$ cat config.mk
export PLATFORM = ihp-sg13g2
export DESIGN_NAME = decode_stage
export DESIGN_NICKNAME = d
export VERILOG_FILES = /design/src/rtl/mips_pkg.sv /design/src/rtl/instr_field_decoder.sv /design/src/rtl/decode_stage.sv
export SDC_FILE = /design/constraint.sdc
export NUM_CORES = 1
export LEC_CHECK = 0
export BUFFER_PORTS_ARGS = -buffer_cell sg13g2_buf_2
export CAP_MARGIN = 20
export CORE_MARGIN = 20
export CORE_UTILIZATION = 54
export DETAILED_ROUTE_END_ITERATION = 8
export PLACE_DENSITY = 0.79
export SLEW_MARGIN = 10
export SYNTH_ARGS = -nofsm -noshare
export SYNTH_HDL_FRONTEND = slang
export SYNTH_HIERARCHICAL = 1
export SYNTH_SLANG_ARGS = --single-unit
export TNS_END_PERCENT = 100
$ cat constraint.sdc
create_clock -name clk -period 5.6 [get_ports clk]
set_input_delay 0.56 -clock clk [delete_from_list [all_inputs] [get_ports clk]]
set_output_delay 0.56 -clock clk [all_outputs]
set_load 0.1 [all_outputs]
$ cat src/rtl/mips_pkg.sv
// mips_pkg: shared opcode constants and the decoded-instruction bundle
// used by the decode stage and its field decoder.
package mips_pkg;

    localparam logic [5:0] OP_RTYPE = 6'h00;
    localparam logic [5:0] OP_J     = 6'h02;
    localparam logic [5:0] OP_JAL   = 6'h03;
    localparam logic [5:0] OP_BEQ   = 6'h04;
    localparam logic [5:0] OP_BNE   = 6'h05;
    localparam logic [5:0] OP_ADDI  = 6'h08;
    localparam logic [5:0] OP_ADDIU = 6'h09;
    localparam logic [5:0] OP_SLTI  = 6'h0A;
    localparam logic [5:0] OP_ANDI  = 6'h0C;
    localparam logic [5:0] OP_ORI   = 6'h0D;
    localparam logic [5:0] OP_XORI  = 6'h0E;
    localparam logic [5:0] OP_LUI   = 6'h0F;
    localparam logic [5:0] OP_LW    = 6'h23;
    localparam logic [5:0] OP_SW    = 6'h2B;

    localparam logic [4:0] REG_RA   = 5'd31;

    // Everything the execute-side handlers need from one instruction word.
    typedef struct packed {
        logic [5:0]  opcode;
        logic [4:0]  rs;
        logic [4:0]  rt;
        logic [4:0]  rd;
        logic [4:0]  shamt;
        logic [5:0]  funct;
        logic [15:0] imm16;
        logic [31:0] imm_ext;
        logic [25:0] jtarget;
        logic [4:0]  dest;
        logic        reg_write;
        logic        is_lui;
        logic        illegal;
    } decoded_t;

endpackage

$ cat src/rtl/instr_field_decoder.sv
// instr_field_decoder: purely combinational split of a MIPS word into
// fields, immediate extension and destination/write-enable selection.
// With DECODE_ILLEGAL_TRAP_EN defined, unsupported opcodes raise illegal.
module instr_field_decoder
    import mips_pkg::*;
(
    input  logic [31:0] i_instr,
    output decoded_t    o_dec
);

    logic [15:0] w_imm16;
    logic [31:0] w_signExt;
    logic [31:0] w_zeroExt;
    logic        w_writes;

    assign w_imm16   = i_instr[15:0];
    assign w_signExt = {{16{w_imm16[15]}}, w_imm16};
    assign w_zeroExt = {16'h0000, w_imm16};

    // Raw fields always pass through; opcode selects extension, destination and write intent.
    always_comb begin
        o_dec         = '0;
        w_writes      = 1'b0;
        o_dec.opcode  = i_instr[31:26];
        o_dec.rs      = i_instr[25:21];
        o_dec.rt      = i_instr[20:16];
        o_dec.rd      = i_instr[15:11];
        o_dec.shamt   = i_instr[10:6];
        o_dec.funct   = i_instr[5:0];
        o_dec.imm16   = w_imm16;
        o_dec.jtarget = i_instr[25:0];
        o_dec.is_lui  = (i_instr[31:26] == OP_LUI);
        case (i_instr[31:26])
            OP_RTYPE: begin
                o_dec.dest = i_instr[15:11];
                w_writes   = 1'b1;
            end
            OP_J: begin
                o_dec.dest = 5'd0;
            end
            OP_JAL: begin
                o_dec.dest = REG_RA;
                w_writes   = 1'b1;
            end
            OP_BEQ, OP_BNE, OP_SW: begin
                o_dec.imm_ext = w_signExt;
            end
            OP_ADDI, OP_ADDIU, OP_SLTI, OP_LW: begin
                o_dec.imm_ext = w_signExt;
                o_dec.dest    = i_instr[20:16];
                w_writes      = 1'b1;
            end
            OP_ANDI, OP_ORI, OP_XORI: begin
                o_dec.imm_ext = w_zeroExt;
                o_dec.dest    = i_instr[20:16];
                w_writes      = 1'b1;
            end
            OP_LUI: begin
                o_dec.imm_ext = {w_imm16, 16'h0000};
                o_dec.dest    = i_instr[20:16];
                w_writes      = 1'b1;
            end
            default: begin
`ifdef DECODE_ILLEGAL_TRAP_EN
                o_dec.illegal = 1'b1;
`endif
            end
        endcase
        // Writes to $zero are suppressed so downstream never sees a dead write.
        o_dec.reg_write = w_writes && (o_dec.dest != 5'd0);
    end

endmodule

$ cat src/rtl/decode_stage.sv
// decode_stage: decodes fetched MIPS words and holds them in a 2-entry
// skid buffer (main + skid) so in_ready is a register yet throughput is
// one per cycle. Optional illegal-opcode trap: DECODE_ILLEGAL_TRAP_EN.
module decode_stage
    import mips_pkg::*;
#(
    parameter int PC_W = 32
)(
    input  logic            clk,
    input  logic            rst,
    input  logic            flush,
    input  logic            in_valid,
    output logic            in_ready,
    input  logic [31:0]     in_instr,
    input  logic [PC_W-1:0] in_pc,
    output logic            out_valid,
    input  logic            out_ready,
    output logic [PC_W-1:0] out_pc,
    output logic [5:0]      out_opcode,
    output logic [4:0]      out_rs,
    output logic [4:0]      out_rt,
    output logic [4:0]      out_rd,
    output logic [4:0]      out_shamt,
    output logic [5:0]      out_funct,
    output logic [15:0]     out_imm16,
    output logic [31:0]     out_imm_ext,
    output logic [25:0]     out_jtarget,
    output logic [4:0]      out_dest,
    output logic            out_reg_write,
    output logic            out_is_lui,
    output logic            out_illegal
);

    decoded_t        w_dec;
    logic            w_inFire;
    logic            w_mainFree;

    decoded_t        r_main;
    logic [PC_W-1:0] r_mainPc;
    logic            r_mainValid;
    decoded_t        r_skid;
    logic [PC_W-1:0] r_skidPc;
    logic            r_skidValid;

    instr_field_decoder u_decoder (
        .i_instr (in_instr),
        .o_dec   (w_dec)
    );

    // in_ready comes straight from the skid-valid flop, so it is registered.
    assign in_ready   = !r_skidValid;
    assign w_inFire   = in_valid && in_ready;
    assign w_mainFree = !r_mainValid || out_ready;

    // Buffer update: flush wins, then refill main from skid first to keep order.
    always_ff @(posedge clk or posedge rst) begin
        if (rst) begin
            r_main      <= '0;
            r_mainPc    <= '0;
            r_mainValid <= 1'b0;
            r_skid      <= '0;
            r_skidPc    <= '0;
            r_skidValid <= 1'b0;
        end else if (flush) begin
            r_main      <= '0;
            r_mainPc    <= '0;
            r_mainValid <= 1'b0;
            r_skid      <= '0;
            r_skidPc    <= '0;
            r_skidValid <= 1'b0;
        end else if (w_mainFree) begin
            if (r_skidValid) begin
                r_main      <= r_skid;
                r_mainPc    <= r_skidPc;
                r_mainValid <= 1'b1;
                r_skidValid <= 1'b0;
            end else if (w_inFire) begin
                r_main      <= w_dec;
                r_mainPc    <= in_pc;
                r_mainValid <= 1'b1;
            end else begin
                r_mainValid <= 1'b0;
            end
        end else if (w_inFire) begin
            r_skid      <= w_dec;
            r_skidPc    <= in_pc;
            r_skidValid <= 1'b1;
        end
    end

    assign out_valid     = r_mainValid;
    assign out_pc        = r_mainPc;
    assign out_opcode    = r_main.opcode;
    assign out_rs        = r_main.rs;
    assign out_rt        = r_main.rt;
    assign out_rd        = r_main.rd;
    assign out_shamt     = r_main.shamt;
    assign out_funct     = r_main.funct;
    assign out_imm16     = r_main.imm16;
    assign out_imm_ext   = r_main.imm_ext;
    assign out_jtarget   = r_main.jtarget;
    assign out_dest      = r_main.dest;
    assign out_reg_write = r_main.reg_write;
    assign out_is_lui    = r_main.is_lui;
    assign out_illegal   = r_main.illegal;

endmodule

$ cat ihp-sg13g2_excerpts/config.mk
# Excerpt of ihp-sg13g2/config.mk
# A value set with ?= is a default, which the design's own settings replace.
export DONT_USE_CELLS += \
sg13g2_lgcp_1 \
sg13g2_sighold \
sg13g2_slgcp_1 \
sg13g2_dfrbp_2
export MIN_ROUTING_LAYER    ?= Metal2
export MAX_ROUTING_LAYER    ?= Metal5
$ cat ihp-sg13g2_excerpts/tech.lef
# Excerpt of ihp-sg13g2/lef/sg13g2_tech.lef
LAYER Metal1
  TYPE ROUTING ;
  DIRECTION HORIZONTAL ;
  PITCH 0.42 ;
  WIDTH 0.16 ;
END Metal1
LAYER Metal2
  TYPE ROUTING ;
  DIRECTION VERTICAL ;
  PITCH 0.48 ;
  WIDTH 0.20 ;
END Metal2
LAYER Metal3
  TYPE ROUTING ;
  DIRECTION HORIZONTAL ;
  PITCH 0.42 ;
  WIDTH 0.20 ;
END Metal3
LAYER Metal4
  TYPE ROUTING ;
  DIRECTION VERTICAL ;
  PITCH 0.48 ;
  WIDTH 0.20 ;
END Metal4
LAYER Metal5
  TYPE ROUTING ;
  DIRECTION HORIZONTAL ;
  PITCH 0.42 ;
  WIDTH 0.20 ;
END Metal5
# Excerpt of ihp-sg13g2/lef/sg13g2_stdcell.lef
SITE CoreSite
  CLASS CORE ;
  SIZE 0.48 BY 3.78 ;
END CoreSite
$ cat ihp-sg13g2_excerpts/setRC.tcl
# Excerpt of ihp-sg13g2/setRC.tcl
# Resistance in kohm and capacitance in pF, per um of wire. Final timing uses extracted values instead.
set_layer_rc -layer Metal2 -resistance 2.53519E-03 -capacitance 1.69121E-04
set_layer_rc -layer Metal3 -resistance 1.54329E-03 -capacitance 1.82832E-04
set_layer_rc -layer Metal4 -resistance 6.31424E-04 -capacitance 1.66454E-04
set_layer_rc -layer Metal5 -resistance 6.84051E-04 -capacitance 8.57431E-05
set_wire_rc -signal -resistance 2.07259E-03 -capacitance 1.73072E-04
set_wire_rc -clock -resistance 2.48603E-03 -capacitance 1.44812E-04
$ cat ihp-sg13g2_excerpts/cells.lib
/* An excerpt, not the whole library; the values are those that the flow read. Cells: for some kinds
   of gate, the type with the most total area after synthesis (run 1). Some cells of the worst setup
   path after synthesis (run 1) are included. Some of that path's arcs have their delay table, with
   only the index points near the path's slews and loads. Where several tables fit an arc's edges,
   the slowest sets its delay; tables that set no delay on this path are left out. Everything else
   is left out. */
/* ihp-sg13g2/lib/sg13g2_stdcell_typ_1p20V_25C.lib */
library (sg13g2_stdcell_typ_1p20V_25C) {
  delay_model : table_lookup;
  capacitive_load_unit (1,pf);
  leakage_power_unit : "1pW";
  time_unit : "1ns";
  voltage_unit : "1V";
  nom_temperature : 25;
  nom_voltage : 1.2;
  operating_conditions (sg13g2_stdcell_typ_1p20V_25C) {
    process : 1;
    temperature : 25;
    voltage : 1.2;
  }
  lu_table_template (TIMING_DELAY_7x7ds1) {
    variable_1 : input_net_transition;
    variable_2 : total_output_net_capacitance;
  }
  cell (sg13g2_a21o_1) {
    area : 12.7008;
    pin (X) {
      direction : "output";
      function : "((A1*A2)+B1)";
      max_capacitance : 0.3;
      timing () {
        related_pin : "A2";
        timing_sense : positive_unate;
        timing_type : combinational;
        when : "!B1";
        cell_rise (TIMING_DELAY_7x7ds1) {
          index_1 ("0.0186, 0.0966");
          index_2 ("0.001, 0.0234");
          values ( \
            "0.0846909, 0.155278", \
            "0.117911, 0.188922" \
          );
        }
      }
    }
    pin (A1) {
      direction : "input";
      capacitance : 0.00271758;
    }
    pin (A2) {
      direction : "input";
      capacitance : 0.00280734;
    }
    pin (B1) {
      direction : "input";
      capacitance : 0.00263163;
    }
  }
  cell (sg13g2_and3_1) {
    area : 12.7008;
    pin (X) {
      direction : "output";
      function : "(A*B*C)";
      max_capacitance : 0.3;
      timing () {
        related_pin : "C";
        timing_sense : positive_unate;
        timing_type : combinational;
        cell_rise (TIMING_DELAY_7x7ds1) {
          index_1 ("0.0966, 0.174");
          index_2 ("0.001, 0.0234");
          values ( \
            "0.132, 0.208011", \
            "0.152779, 0.230248" \
          );
        }
      }
    }
    pin (A) {
      direction : "input";
      capacitance : 0.00253572;
    }
    pin (B) {
      direction : "input";
      capacitance : 0.00251441;
    }
    pin (C) {
      direction : "input";
      capacitance : 0.00252248;
    }
  }
  cell (sg13g2_buf_2) {
    area : 9.072;
    pin (X) {
      direction : "output";
      function : "A";
      max_capacitance : 0.6;
      timing () {
        related_pin : "A";
        timing_sense : positive_unate;
        timing_type : combinational;
        cell_rise (TIMING_DELAY_7x7ds1) {
          index_1 ("0.0186, 0.0966");
          index_2 ("0.001, 0.0468");
          values ( \
            "0.0560683, 0.126202", \
            "0.0935084, 0.164723" \
          );
        }
      }
    }
    pin (A) {
      direction : "input";
      capacitance : 0.00261926;
    }
  }
  cell (sg13g2_dfrbpq_1) {
    area : 48.9888;
    cell_leakage_power : 510.516;
    pin (Q) {
      direction : "output";
      function : "IQ";
      max_capacitance : 0.3;
    }
    pin (CLK) {
      direction : "input";
      capacitance : 0.00276968;
    }
    pin (D) {
      direction : "input";
      capacitance : 0.00141962;
    }
    pin (RESET_B) {
      direction : "input";
      capacitance : 0.00508666;
    }
    ff (IQ,IQN) {
      clear : "RESET_B'";
      clocked_on : "CLK";
      next_state : "D";
    }
  }
  cell (sg13g2_mux2_1) {
    area : 18.144;
    cell_leakage_power : 246.339;
    pin (X) {
      direction : "output";
      function : "(!S*A0)+(S*A1)";
      max_capacitance : 0.3;
      timing () {
        related_pin : "A0";
        timing_sense : positive_unate;
        timing_type : combinational;
        cell_rise (TIMING_DELAY_7x7ds1) {
          index_1 ("0.0186, 0.0966");
          index_2 ("0.001, 0.0234");
          values ( \
            "0.0777625, 0.147273", \
            "0.112718, 0.182556" \
          );
        }
      }
    }
    pin (A0) {
      direction : "input";
      capacitance : 0.00278055;
    }
    pin (A1) {
      direction : "input";
      capacitance : 0.00288461;
    }
    pin (S) {
      direction : "input";
      capacitance : 0.00505031;
    }
  }
  cell (sg13g2_nand4_1) {
    area : 10.8864;
    cell_leakage_power : 91.5718;
    pin (Y) {
      direction : "output";
      function : "!(A*B*C*D)";
      max_capacitance : 0.3;
      timing () {
        related_pin : "D";
        timing_sense : negative_unate;
        timing_type : combinational;
        cell_fall (TIMING_DELAY_7x7ds1) {
          index_1 ("0.0186, 0.0966");
          index_2 ("0.001, 0.0234");
          values ( \
            "0.0829563, 0.26089", \
            "0.108794, 0.289985" \
          );
        }
      }
    }
    pin (A) {
      direction : "input";
      capacitance : 0.00287103;
    }
    pin (B) {
      direction : "input";
      capacitance : 0.00301034;
    }
    pin (C) {
      direction : "input";
      capacitance : 0.00302907;
    }
    pin (D) {
      direction : "input";
      capacitance : 0.00299934;
    }
  }
  cell (sg13g2_nor3_1) {
    area : 9.072;
    pin (Y) {
      direction : "output";
      function : "!(A+B+C)";
      max_capacitance : 0.3;
      timing () {
        related_pin : "C";
        timing_sense : negative_unate;
        timing_type : combinational;
        cell_rise (TIMING_DELAY_7x7ds1) {
          index_1 ("0.0186, 0.0966, 0.174");
          index_2 ("0.001, 0.0234");
          values ( \
            "0.05497, 0.255903", \
            "0.079928, 0.28532", \
            "0.0963977, 0.315647" \
          );
        }
      }
    }
    pin (A) {
      direction : "input";
      capacitance : 0.00301098;
    }
    pin (B) {
      direction : "input";
      capacitance : 0.00302226;
    }
    pin (C) {
      direction : "input";
      capacitance : 0.00289876;
    }
  }
  cell (sg13g2_o21ai_1) {
    area : 9.072;
    pin (Y) {
      direction : "output";
      function : "!((A1+A2)*B1)";
      max_capacitance : 0.3;
      timing () {
        related_pin : "B1";
        timing_sense : negative_unate;
        timing_type : combinational;
        when : "(!A1 * A2)";
        cell_rise (TIMING_DELAY_7x7ds1) {
          index_1 ("0.0186, 0.0966");
          index_2 ("0.001, 0.0234");
          values ( \
            "0.0262113, 0.103863", \
            "0.049992, 0.147256" \
          );
        }
      }
    }
    pin (A1) {
      direction : "input";
      capacitance : 0.00337155;
    }
    pin (A2) {
      direction : "input";
      capacitance : 0.0033406;
    }
    pin (B1) {
      direction : "input";
      capacitance : 0.00320963;
    }
  }
}
### Cells and area after synthesis (run 1), for the excerpt's cell types

Cells by type
* dfrbpq_1: number 294, total area 14402.7 um^2
* nand4_1: number 295, total area 3211.5 um^2
* mux2_1: number 148, total area 2685.3 um^2
* o21ai_1: number 293, total area 2658.1 um^2
* buf_2: number 53, total area 480.8 um^2
* a21o_1: number 19, total area 241.3 um^2
* nor3_1: number 2, total area 18.1 um^2
* and3_1: number 1, total area 12.7 um^2
* other types (21): number 536, total area 4142.2 um^2
* total: number 1641, total area 27852.8 um^2

### Worst setup path after synthesis (run 1), arc by arc

OpenSTA, ideal clock, no wires.

* path kind: in2reg
* arrival at the input port: 0.5600 ns

Arc by arc
* nand2_1: timing arc B->Y, transitions rise->fall, input transition 0.0000 ns, fanout 5, load capacitance 0.0142 pF, arc delay 0.0825 ns
* nor3_1: timing arc C->Y, transitions fall->rise, input transition 0.0887 ns, fanout 2, load capacitance 0.0055 pF, arc delay 0.1186 ns
* and3_1: timing arc C->X, transitions rise->rise, input transition 0.1168 ns, fanout 1, load capacitance 0.0027 pF, arc delay 0.1431 ns
* buf_2: timing arc A->X, transitions rise->rise, input transition 0.0319 ns, fanout 7, load capacitance 0.0210 pF, arc delay 0.0931 ns
* buf_4: timing arc A->X, transitions rise->rise, input transition 0.0542 ns, fanout 11, load capacitance 0.0316 pF, arc delay 0.1150 ns
* a21o_1: timing arc A2->X, transitions rise->rise, input transition 0.0493 ns, fanout 2, load capacitance 0.0059 pF, arc delay 0.1133 ns
* mux2_1: timing arc A0->X, transitions rise->rise, input transition 0.0401 ns, fanout 1, load capacitance 0.0031 pF, arc delay 0.0940 ns
* nand4_1: timing arc D->Y, transitions rise->fall, input transition 0.0330 ns, fanout 1, load capacitance 0.0031 pF, arc delay 0.1046 ns
* o21ai_1: timing arc B1->Y, transitions fall->rise, input transition 0.0887 ns, fanout 1, load capacitance 0.0014 pF, arc delay 0.0493 ns

* arrival time: 1.4736 ns
* data required time: 5.4728 ns
* setup slack: 3.9992 ns

==> results of run 1 <==
==> synthesized netlist by cell type <==
master	instances
nand2b_1	3
buf_1	134
nand3_1	7
tielo	1
or2_1	1
inv_1	295
a21oi_1	1
mux2_2	1
a21oi_2	2
nand2_1	9
and2_1	17
nor2b_1	8
or4_1	1
and3_1	1
nor2_1	2
buf_4	11
mux2_1	148
o21ai_1	293
nand3b_1	4
nor3_1	2
a22oi_1	1
a21o_1	19
or3_1	1
buf_8	35
nor4_1	1
buf_2	53
inv_2	1
dfrbpq_1	294
nand4_1	295
==> metrics by stage <==
stage               hold slack [ps]  total power, uW  instance area (um^2)  utilization, %
detailed placement              289             3540                 29300            58.0
floorplan                       276             3440                 27900               -
global placement                286             3530                 29300            58.0
global route                    304             5400                 31400            62.1
CTS                             296             5290                 31400            62.1
finish                          295             5280                 31400            62.1
==> layout make-up <==
cell class                      instances  area share [%]
Clock buffer                           49            6.46
Inverter                              296            5.15
Tie cell                                1          0.0231
Multi-Input combinational cell        817            29.9
Timing Repair Buffer                  485            12.5
Clock inverter                          1          0.0231
Sequential cell                       294            45.9
==> path summary, 6_finish.rpt <==
kind                                                from                         end  slack [ps]  cells after the start
worst min register to register  out_imm16[6]$_DFFE_PP0P_    out_imm16[6]$_DFFE_PP0P_         290                      2
min in group asynchronous                            rst  out_imm_ext[4]$_DFFE_PP0P_         500                      2
max in group asynchronous                            rst   out_reg_write$_DFFE_PP0P_        3720                      8
worst min-delay path            out_imm16[6]$_DFFE_PP0P_    out_imm16[6]$_DFFE_PP0P_         290                      2
worst max-delay path             r_skidValid$_DFFE_PP0P_      out_pc[26]$_DFFE_PP0P_        3380                     10
worst max register to register   r_skidValid$_DFFE_PP0P_      out_pc[26]$_DFFE_PP0P_        3380                     10
==> flip-flops by register name, summed over array words and instances (netlist names) <==
name and count:
out_rd 5, out_jtarget 26, out_imm16 16, out_dest 5, out_valid 1, out_funct 6
out_rs 5, r_skidPc 32, out_pc 32, out_rt 5, out_opcode 6, r_skid 114
out_imm_ext 32, out_is_lui 1, out_shamt 5, out_illegal 1, out_reg_write 1, r_skidValid 1
==> power by group through the flow <==
stage,Clock [uW],Sequential (uW),Combinational (uW)
2_1_floorplan,0,3190,244
3_3_place_gp,0,2990,544
3_5_place_dp,0,2990,552
4_1_cts,1760,2970,555
5_1_grt,1840,2970,593
6_report,1760,2970,558
==> critical path, stage by stage, from the launching register on <==
cell and delay [ps]:
dfrbpq_1 300, or2_1 210, buf_1 190, buf_1 210
buf_1 220, buf_1 200, buf_1 160, buf_1 160
buf_1 200, nand4_1 150, o21ai_1 70
==> placed cells by master (no fill, tap or decap), types with 4 or more instances in the layout <==
cell,count
inv_1,294
dfrbpq_1,294
nor2b_1,8
nand3b_1,4
buf_16,40
buf_2,216
o21ai_1,293
nand3_1,7
nand4_1,295
nand2_1,9
buf_1,269
a21o_1,19
and2_1,17
mux2_1,148
buf_8,9
==> per-layer routing <==
layer | vias up | GRT usage (%) | wire length, um
Metal3 | 645 | 17.0 | 26800
Metal5 | - | 0 | 164
Metal2 | 6069 | 27.8 | 30600
Metal1 | 6423 | - | -
Metal4 | 20 | 0.312 | 3680
==> logic make-up after synthesis <==
kind of cell    Yosys count  synth area share [%]
compound gates          316                  10.6
buf+inv                 529                  14.5
flops                   294                  51.7
mux                     149                  9.71
other cells               1                0.0261
simple gates            352                  13.4
==> run_results.csv, run 1 <==
group,metric,value,unit
critical_path,worstSetupPathType,"register to register",
clock_tree,cts_hold_buffers,0,
layout,drive_above_1_share,13.9,%
critical_path,cp.required,5760,ps
route,wl_per_cell,31.5,um
pwr,max-vdd-ir-drop,3.12,mV
floorplan,die_area,71300,um^2
layout,fin_cells,1943,
timing,fmax,0.450,GHz
layout,nets,2010,
floorplan,die_y,267,um
place,post-place-ws,3190,ps
pwr,combPwrFrac,10.6,%
global_routing,grt_max_degree,9,
pwr,clock_power_share,33.3,%
min_path,min_path_type,"register to register",
global_routing,track_usage,11.0,%
place,io_buffers,216,
place,gp_congestion,0.540,
place,dp.cells,1893,
synthesis,syn_avg_cell_area,17.0,um^2
timing,maxSlewViolCount,0,
route,firstDrtPassIters,5,
route,drt.antenna.violating_nets,0,
route,drc_errors,0,
timing,clock_skew,6.77,ps
floorplan,start_util,55.1,%
layout,fillerInstances,2493,
global_routing,grt_pass1_wl,93.4,mm
route,drtIter0Drc,923,
run,cap_violations,0,
pwr,cellPowerDensity,168,nW/um^2
route,viasPerCell,6.77,
pwr,p_seq_share,56.2,%
synthesis,yosysWarnings,4,
floorplan,core_area,50500,um^2
clock_tree,clk_latency,310,ps
timing,setup_tns,0,ps
timing,hold_viol,0,
timing,setup_viol,0,
timing,finalCritPeriodShare,39.7,%
timing,min_period,2220,ps
critical_path,start_kind,"register",
route,wirelength,61.2,mm
clock_tree,cts.reportedPaths.clkPinSlew,30,ps
timing,worst_slew_pin_slew,314,ps
synthesis,yosysTopAreaCell,"dfrbpq_1",
synthesis,seq_area_frac_synth,51.7,%
clock_tree,numCtsBuffers,46,
synthesis,synth.distinct_cells,29,
place,dp_hpwl,47.4,mm
layout,multi_input_area,9390,um^2
floorplan,pin_count,217,
pwr,p_leak,1.40,uW
clock_tree,cts_setup_buffers,0,
synthesis,synthTopCellsByArea,"dfrbpq_1 52%, nand4_1 12%, mux2_1 9.6%",
synthesis,synth_top_area_share,51.7,%
global_routing,antenna_found_initial,0,
layout,area_delta_synth_final,12.6,%
clock_tree,clk_path_buf_depth,3,
clock_tree,cts_tree,"built",
critical_path,cp_max_fo,8,
route,vias,13200,
pwr,swShare,20.0,%
timing,slew_headroom,87.5,%
timing,rsz0062_at_grt,"no",
critical_path,crit_path_end_kind,"register",
global_routing,grt_pass1_vias,12900,
clock_tree,cts_sinks,294,
timing,fin_ws,3380,ps
run_status,status,"completed",
synthesis,syn-instance-count,1641,
layout,regArea,14400,um^2
timing,drv_fanout,0,
global_routing,gr-total-overflow,0,
clock_tree,post_cts_resized,0,
floorplan,taps,0,
floorplan,fp-row-count,59,
clock_tree,htree_levels,3,
pwr,p_int,4230,uW
pwr,switchingPower,1050,uW
critical_path,critical_path_arrival,2380,ps
synthesis,ys_ff_latch,294,
clock_tree,clock-root-buffer,"buf_8",
synthesis,syn_nets,1710,
layout,diodes,0,
synthesis,mappedNetlistArea,27900,um^2
floorplan,die_w,267,um
(Power assumes the default switching activity.)
==> run 2, diff against run 1 <==
- CORE_UTILIZATION: 54 -> 60
- PLACE_DENSITY: 0.79 -> 0.83
- clock period: 5.6 -> 2.3 ns (I/O delays scaled with it)
==> run_results.csv, run 2 (synthesis gave the netlist of run 1 again) <==
group,metric,value,unit
critical_path,crit_path_cell_trace,"nor2b_1 -> buf_1 -> buf_1 -> buf_1 -> buf_1 -> nand4_1 -> o21ai_1",
clock_tree,clock-root-buffer,"buf_8",
floorplan,start_util,61.2,%
timing,rsz0062_at_grt,"no",
layout,largest_reg_flops,114,
layout,final_cell_mix,"295 x nand4_1, 294 x inv_1, 294 x dfrbpq_1",
timing,maxSlewViolCount,0,
floorplan,pin_count,217,
clock_tree,cts_hold_buffers,0,
timing,hold_ws,94.7,ps
floorplan,die_w,255,um
critical_path,r2r_end,"r_skid[37]$_DFFE_PP0P_",
layout,diodes,0,
timing,fmax,0.566,GHz
timing,setup_tns,0,ps
clock_tree,cts_tree,"built",
pwr,cellPowerDensity,410,nW/um^2
timing,hold_viol,0,
min_path,min_path_type,"input port to register",
min_path,worstHoldStart,"flush",
route,vias,13400,
timing,setup_viol,0,
pwr,p_leak,1.08,uW
timing,drv_fanout,0,
route,drtIter0Drc,1086,
run,cap_violations,0,
min_path,hold_end,"out_valid$_DFFE_PP0P_",
timing,slew_headroom,81.1,%
route,drt.antenna.violating_nets,0,
run_status,status,"completed",
clock_tree,htree_levels,3,
timing,finalCritPeriodShare,76.8,%
clock_tree,clk_latency,310,ps
clock_tree,clk_path_buf_depth,3,
floorplan,die_y,255,um
timing,worst_slew_pin_slew,474,ps
global_routing,grt_max_degree,9,
critical_path,slowest_stage,"nor2b_1",
place,io_buffers,216,
critical_path,cp_max_fo,8,
layout,top_register,"r_skid",
timing,min_period,1770,ps
critical_path,start_kind,"register",
critical_path,rr_startpoint,"out_valid$_DFFE_PP0P_",
global_routing,track_usage,12.3,%
critical_path,cpMostUsedCell,"buf_1",
timing,clock_skew,8.48,ps
global_routing,grt_pass1_vias,13100,
critical_path,worstSetupPathType,"register to register",
critical_path,crit_start,"out_valid$_DFFE_PP0P_",
route,firstDrtPassIters,5,
place,place_area,29500,um^2
critical_path,r2r_cells,7,
place,dp_hpwl,47.4,mm
route,viasPerCell,6.86,
global_routing,antenna_found_initial,0,
clock_tree,post_cts_resized,0,
floorplan,fp-row-count,56,
layout,area_delta_synth_final,13.1,%
critical_path,cp.required,2470,ps
layout,layout_commonest_cell,"nand4_1",
place,gp_congestion,0.530,
floorplan,taps,0,
floorplan,die_area,65300,um^2
critical_path,critical_path_arrival,1940,ps
clock_tree,cts.reportedPaths.clkPinSlew,30,ps
route,drc_errors,0,
layout,drive_above_1_share,14.3,%
min_path,holdPathStages,2,
route,wl_per_cell,31.8,um
critical_path,crit_path_end_kind,"register",
critical_path,rrSetupSlack,530,ps
route,wirelength,62.3,mm
global_routing,gr-total-overflow,0,
global_routing,grt_pass1_wl,94.9,mm
critical_path,max_stage_delay,410,ps
floorplan,core_area,45500,um^2
clock_tree,cts_sinks,294,
layout,nets,2023,
layout,fillerInstances,2067,
clock_tree,numCtsBuffers,46,
layout,final_cell_area,31500,um^2
pwr,max-vdd-ir-drop,6.93,mV
clock_tree,cts_setup_buffers,0,
[run 2: cell types whose count changed in the layout (fill, tap and decap cells not counted)]
cell,previous run,this run
buf_8,9,10
buf_4,0,2
buf_2,216,221
inv_2,3,2
inv_4,0,1
buf_1,269,274
[run 2: worst max path at each step]
stage	endpoint	slack, ps	depth (start not counted)
floorplan	out_dest[0]$_DFFE_PP0P_	580	1
global placement	r_skidPc[2]$_DFFE_PP0P_	590	7
detailed placement	out_imm_ext[10]$_DFFE_PP0P_	510	11
CTS	r_skid[0]$_DFFE_PP0P_	560	6
global route	r_skidPc[7]$_DFFE_PP0P_	420	7
finish	r_skid[37]$_DFFE_PP0P_	530	7
[run 2: stage by stage]
| stage | cells | util, % | power [uW] | setup WS [ps] |
|---|---|---|---|---|
| after floorplan | 1641 | - | 8340 | 579 |
| after global placement | 1906 | 64.7 | 8600 | 590 |
| after detailed placement | 1906 | 64.7 | 8630 | 505 |
| after CTS | 1956 | 69.2 | 12900 | 561 |
| after global routing | 1956 | 69.2 | 13200 | 419 |
| final | 1956 | 69.2 | 12900 | 534 |
[run 2: power by group]
group / switching (uW) / internal [uW]
Clock: 1500 / 2810
Combinational: 1030 / 338
Sequential: 65.7 / 7160
[run 2: layout make-up]
| type | instances | area, um^2 | share of cell area (%) |
|---|---|---|---|
| clock buffer | 49 | 2030 | 6.43 |
| timing repair buffer | 498 | 4050 | 12.8 |
| multi-input combinational | 817 | 9390 | 29.8 |
| inverter | 296 | 1620 | 5.14 |
| sequential | 294 | 14400 | 45.7 |
| clock inverter | 1 | 7.26 | 0.0230 |
| tie | 1 | 7.26 | 0.0230 |
[run 2: worst max-delay path: cells and delay by family (launching register included)]
family                 cells  cell delay (ps)
buffers and inverters      4              790
AO/OA/AOI/OAI              1               70
AND/OR/NAND/NOR            2              570
flip-flops                 1              190
[run 2: layer usage]
layer   up-vias  part of all wire [%]  wire length, um  track usage (%)
Metal1     6468                     -                -                -
Metal2     6252                    50            31200             31.5
Metal3      677                    43            26700             18.5
Metal4       13                   6.8             4200            0.714
Metal5        -                  0.14               90                0
==> run 3, diff against run 2 <==
- ABC_AREA: unset -> 1
- clock period: 2.3 -> 1.74 ns (I/O delays scaled with it)
==> run_results.csv, run 3 <==
group,metric,value,unit
synthesis,yosys.area_share.simple,39.5,%
route,drtIter0Drc,1042,
layout,area_delta_synth_final,15.9,%
synthesis,seq_area_frac_synth,51.4,%
clock_tree,cts_setup_buffers,0,
timing,setup_viol,0,
global_routing,gr-total-overflow,0,
clock_tree,cts_sinks,294,
synthesis,yosysMostFrequentCell,"nand2_1",
synthesis,synth_top_cells_by_count,"746 x nand2_1, 589 x nand3_1, 294 x dfrbpq_1",
synthesis,syn-instance-count,1959,
global_routing,use_metal2,32.9,%
pwr,cellPowerDensity,523,nW/um^2
synthesis,ys_ff_latch,294,
timing,hold_viol,0,
critical_path,cp_num_cells,5,
synthesis,syn_avg_cell_area,14.3,um^2
critical_path,cp_max_fo,8,
critical_path,critPathCapture,"in_ready",
critical_path,worstSetupPathType,"register to primary output",
synthesis,synthTopCellsByArea,"dfrbpq_1 51%, nand2_1 19%, nand3_1 19%",
route,drt.antenna.violating_nets,0,
synthesis,synth.area.mux_share,0,%
route,wirelength,65.5,mm
critical_path,r2r_cells,8,
layout,drive_above_1_share,13.1,%
global_routing,use_metal3,20.1,%
critical_path,rrSetupSlack,270,ps
clock_tree,numCtsBuffers,46,
layout,layout_commonest_cell,"nand2_1",
place,io_buffers,216,
critical_path,start_kind,"register",
layout,largest_reg_flops,114,
critical_path,crit_start,"r_skidValid$_DFFE_PP0P_",
critical_path,critical_path_arrival,1420,ps
critical_path,rr_startpoint,"r_skidValid$_DFFE_PP0P_",
floorplan,fp-row-count,56,
global_routing,grt_max_degree,9,
synthesis,yosysTopAreaCell,"dfrbpq_1",
min_path,min_path_type,"input port to register",
global_routing,grt_pass1_wl,101,mm
timing,worst_slew_pin_slew,319,ps
layout,fin_util,71.1,%
floorplan,core_area,45600,um^2
clock_tree,cts.reportedPaths.clkPinSlew,30,ps
global_routing,grt_use_metal4,0.413,%
synthesis,syn_nets,2028,
synthesis,synth_top_area_share,51.4,%
layout,diodes,0,
synthesis,synth_comb_area_leader,"simple AND/OR/NAND/NOR gates",
run,cap_violations,0,
floorplan,start_util,61.4,%
synthesis,yosysWarnings,4,
timing,min_period,1600,ps
timing,maxSlewViolCount,0,
global_routing,grt_pass1_vias,14600,
place,dp_hpwl,50.5,mm
timing,rsz0062_at_grt,"no",
timing,slew_headroom,87.3,%
route,wl_per_cell,28.3,um
global_routing,grt.busiest_layer,"Metal2",
floorplan,taps,0,
global_routing,antenna_found_initial,0,
timing,clock_skew,9.50,ps
run_status,status,"completed",
critical_path,critPathBufInv,5,
clock_tree,clk_path_buf_depth,3,
critical_path,crit_path_cell_trace,"inv_2 -> buf_1 -> buf_1 -> buf_2 -> buf_16",
clock_tree,htree_levels,3,
critical_path,critPathTopFamily,"buffers and inverters",
route,vias,14800,
timing,drv_fanout,0,
critical_path,r2r_end,"out_pc[29]$_DFFE_PP0P_",
pwr,p_leak,1.02,uW
layout,final_cell_mix,"746 x nand2_1, 589 x nand3_1, 306 x buf_1",
layout,top_register,"r_skid",
layout,nets,2385,
timing,fmax,0.626,GHz
floorplan,die_area,65500,um^2
floorplan,die_y,256,um
timing,finalCritPeriodShare,91.9,%
floorplan,pin_count,217,
synthesis,synth.distinct_cells,20,
route,viasPerCell,6.40,
route,firstDrtPassIters,5,
critical_path,max_stage_delay,240,ps
synthesis,synth_xor_area_share,0,%
pwr,finalPower,17000,uW
critical_path,slowest_stage,"dfrbpq_1",
pwr,max-vdd-ir-drop,26.4,mV
critical_path,cpMostUsedCell,"buf_1",
critical_path,cp.required,1570,ps
floorplan,die_w,256,um
clock_tree,cts_tree,"built",
global_routing,track_usage,13.0,%
route,drc_errors,0,
timing,setup_tns,0,ps
clock_tree,clock-root-buffer,"buf_8",
critical_path,crit_path_end_kind,"primary output",
place,gp_congestion,0.555,
synthesis,synthFlopType,"dfrbpq_1",
synthesis,synth_compound_area_share,0.778,%
synthesis,mappedNetlistArea,28000,um^2
clock_tree,clk_latency,310,ps
run 3: where the power goes:
group          total (uW)  internal (uW)  switching, uW
Combinational        1730            387           1340
Sequential           9550           9460           96.2
Clock                5710           3710           2000
run 3: final cells by class:
cell class	instances	area, um^2
clock buffer	49	2030
clock inverter	1	7.26
fill	2167	13200
inverter	29	167
multi-input combinational	1395	11300
sequential	294	14400
tie	1	7.26
timing repair buffer	549	4560
run 3: logic make-up (layout without fill, tap and decap cells):
kind of cell	Yosys count	count (layout)
AOI/OAI and AO/OA	23	23
buffers and inverters	269	628
DFF	294	294
other	1	1
and+or+nand+nor	1372	1372
run 3: routing by layer:
| metal | wire [um] | vias to the layer above | part of all wire [%] |
|---|---|---|---|
| Metal1 | - | 7299 | - |
| Metal2 | 32900 | 6925 | 50 |
| Metal3 | 28800 | 602 | 44 |
| Metal4 | 3800 | 4 | 5.8 |
| Metal5 | 26 | - | 0.040 |
run 3: how the worst min path moves through the flow:
stage	cells past startpoint	endpoint	slack, ps	start
5_1_grt	3	r_skidPc[1]$_DFFE_PP0P_	30	in_pc[1]
6_report	3	r_skidPc[3]$_DFFE_PP0P_	50	in_pc[3]
3_3_place_gp	2	r_skid[104]$_DFFE_PP0P_	280	r_skid[104]$_DFFE_PP0P_
2_1_floorplan	1	out_valid$_DFFE_PP0P_	230	flush
3_5_place_dp	2	r_skid[104]$_DFFE_PP0P_	280	r_skid[104]$_DFFE_PP0P_
4_1_cts	3	r_skidPc[21]$_DFFE_PP0P_	20	in_pc[21]
run 3: through the flow:
step	instances	hold slack [ps]	area (um^2)	setup WS, ps
floorplan	1959	227	28000	74.6
global placement	2266	279	30400	328
detailed placement	2267	283	30400	210
CTS	2318	23.7	32500	49.9
global route	2318	26.1	32500	45.6
finish	2318	50.2	32500	141
run 3: repair_timing:
| item | 4_1_cts | 5_1_grt |
|---|---|---|
| hold buffers | 1 | 0 |
| resized for setup | 0 | 1 |
| endpoints found under the setup margin | 0 | 1 |
| endpoints found under the hold margin | 1 | 0 |
run 3: worst min-delay path: stages:
cell	delay (ps)
buf_2	60
nand3_1	40
nand2_1	40
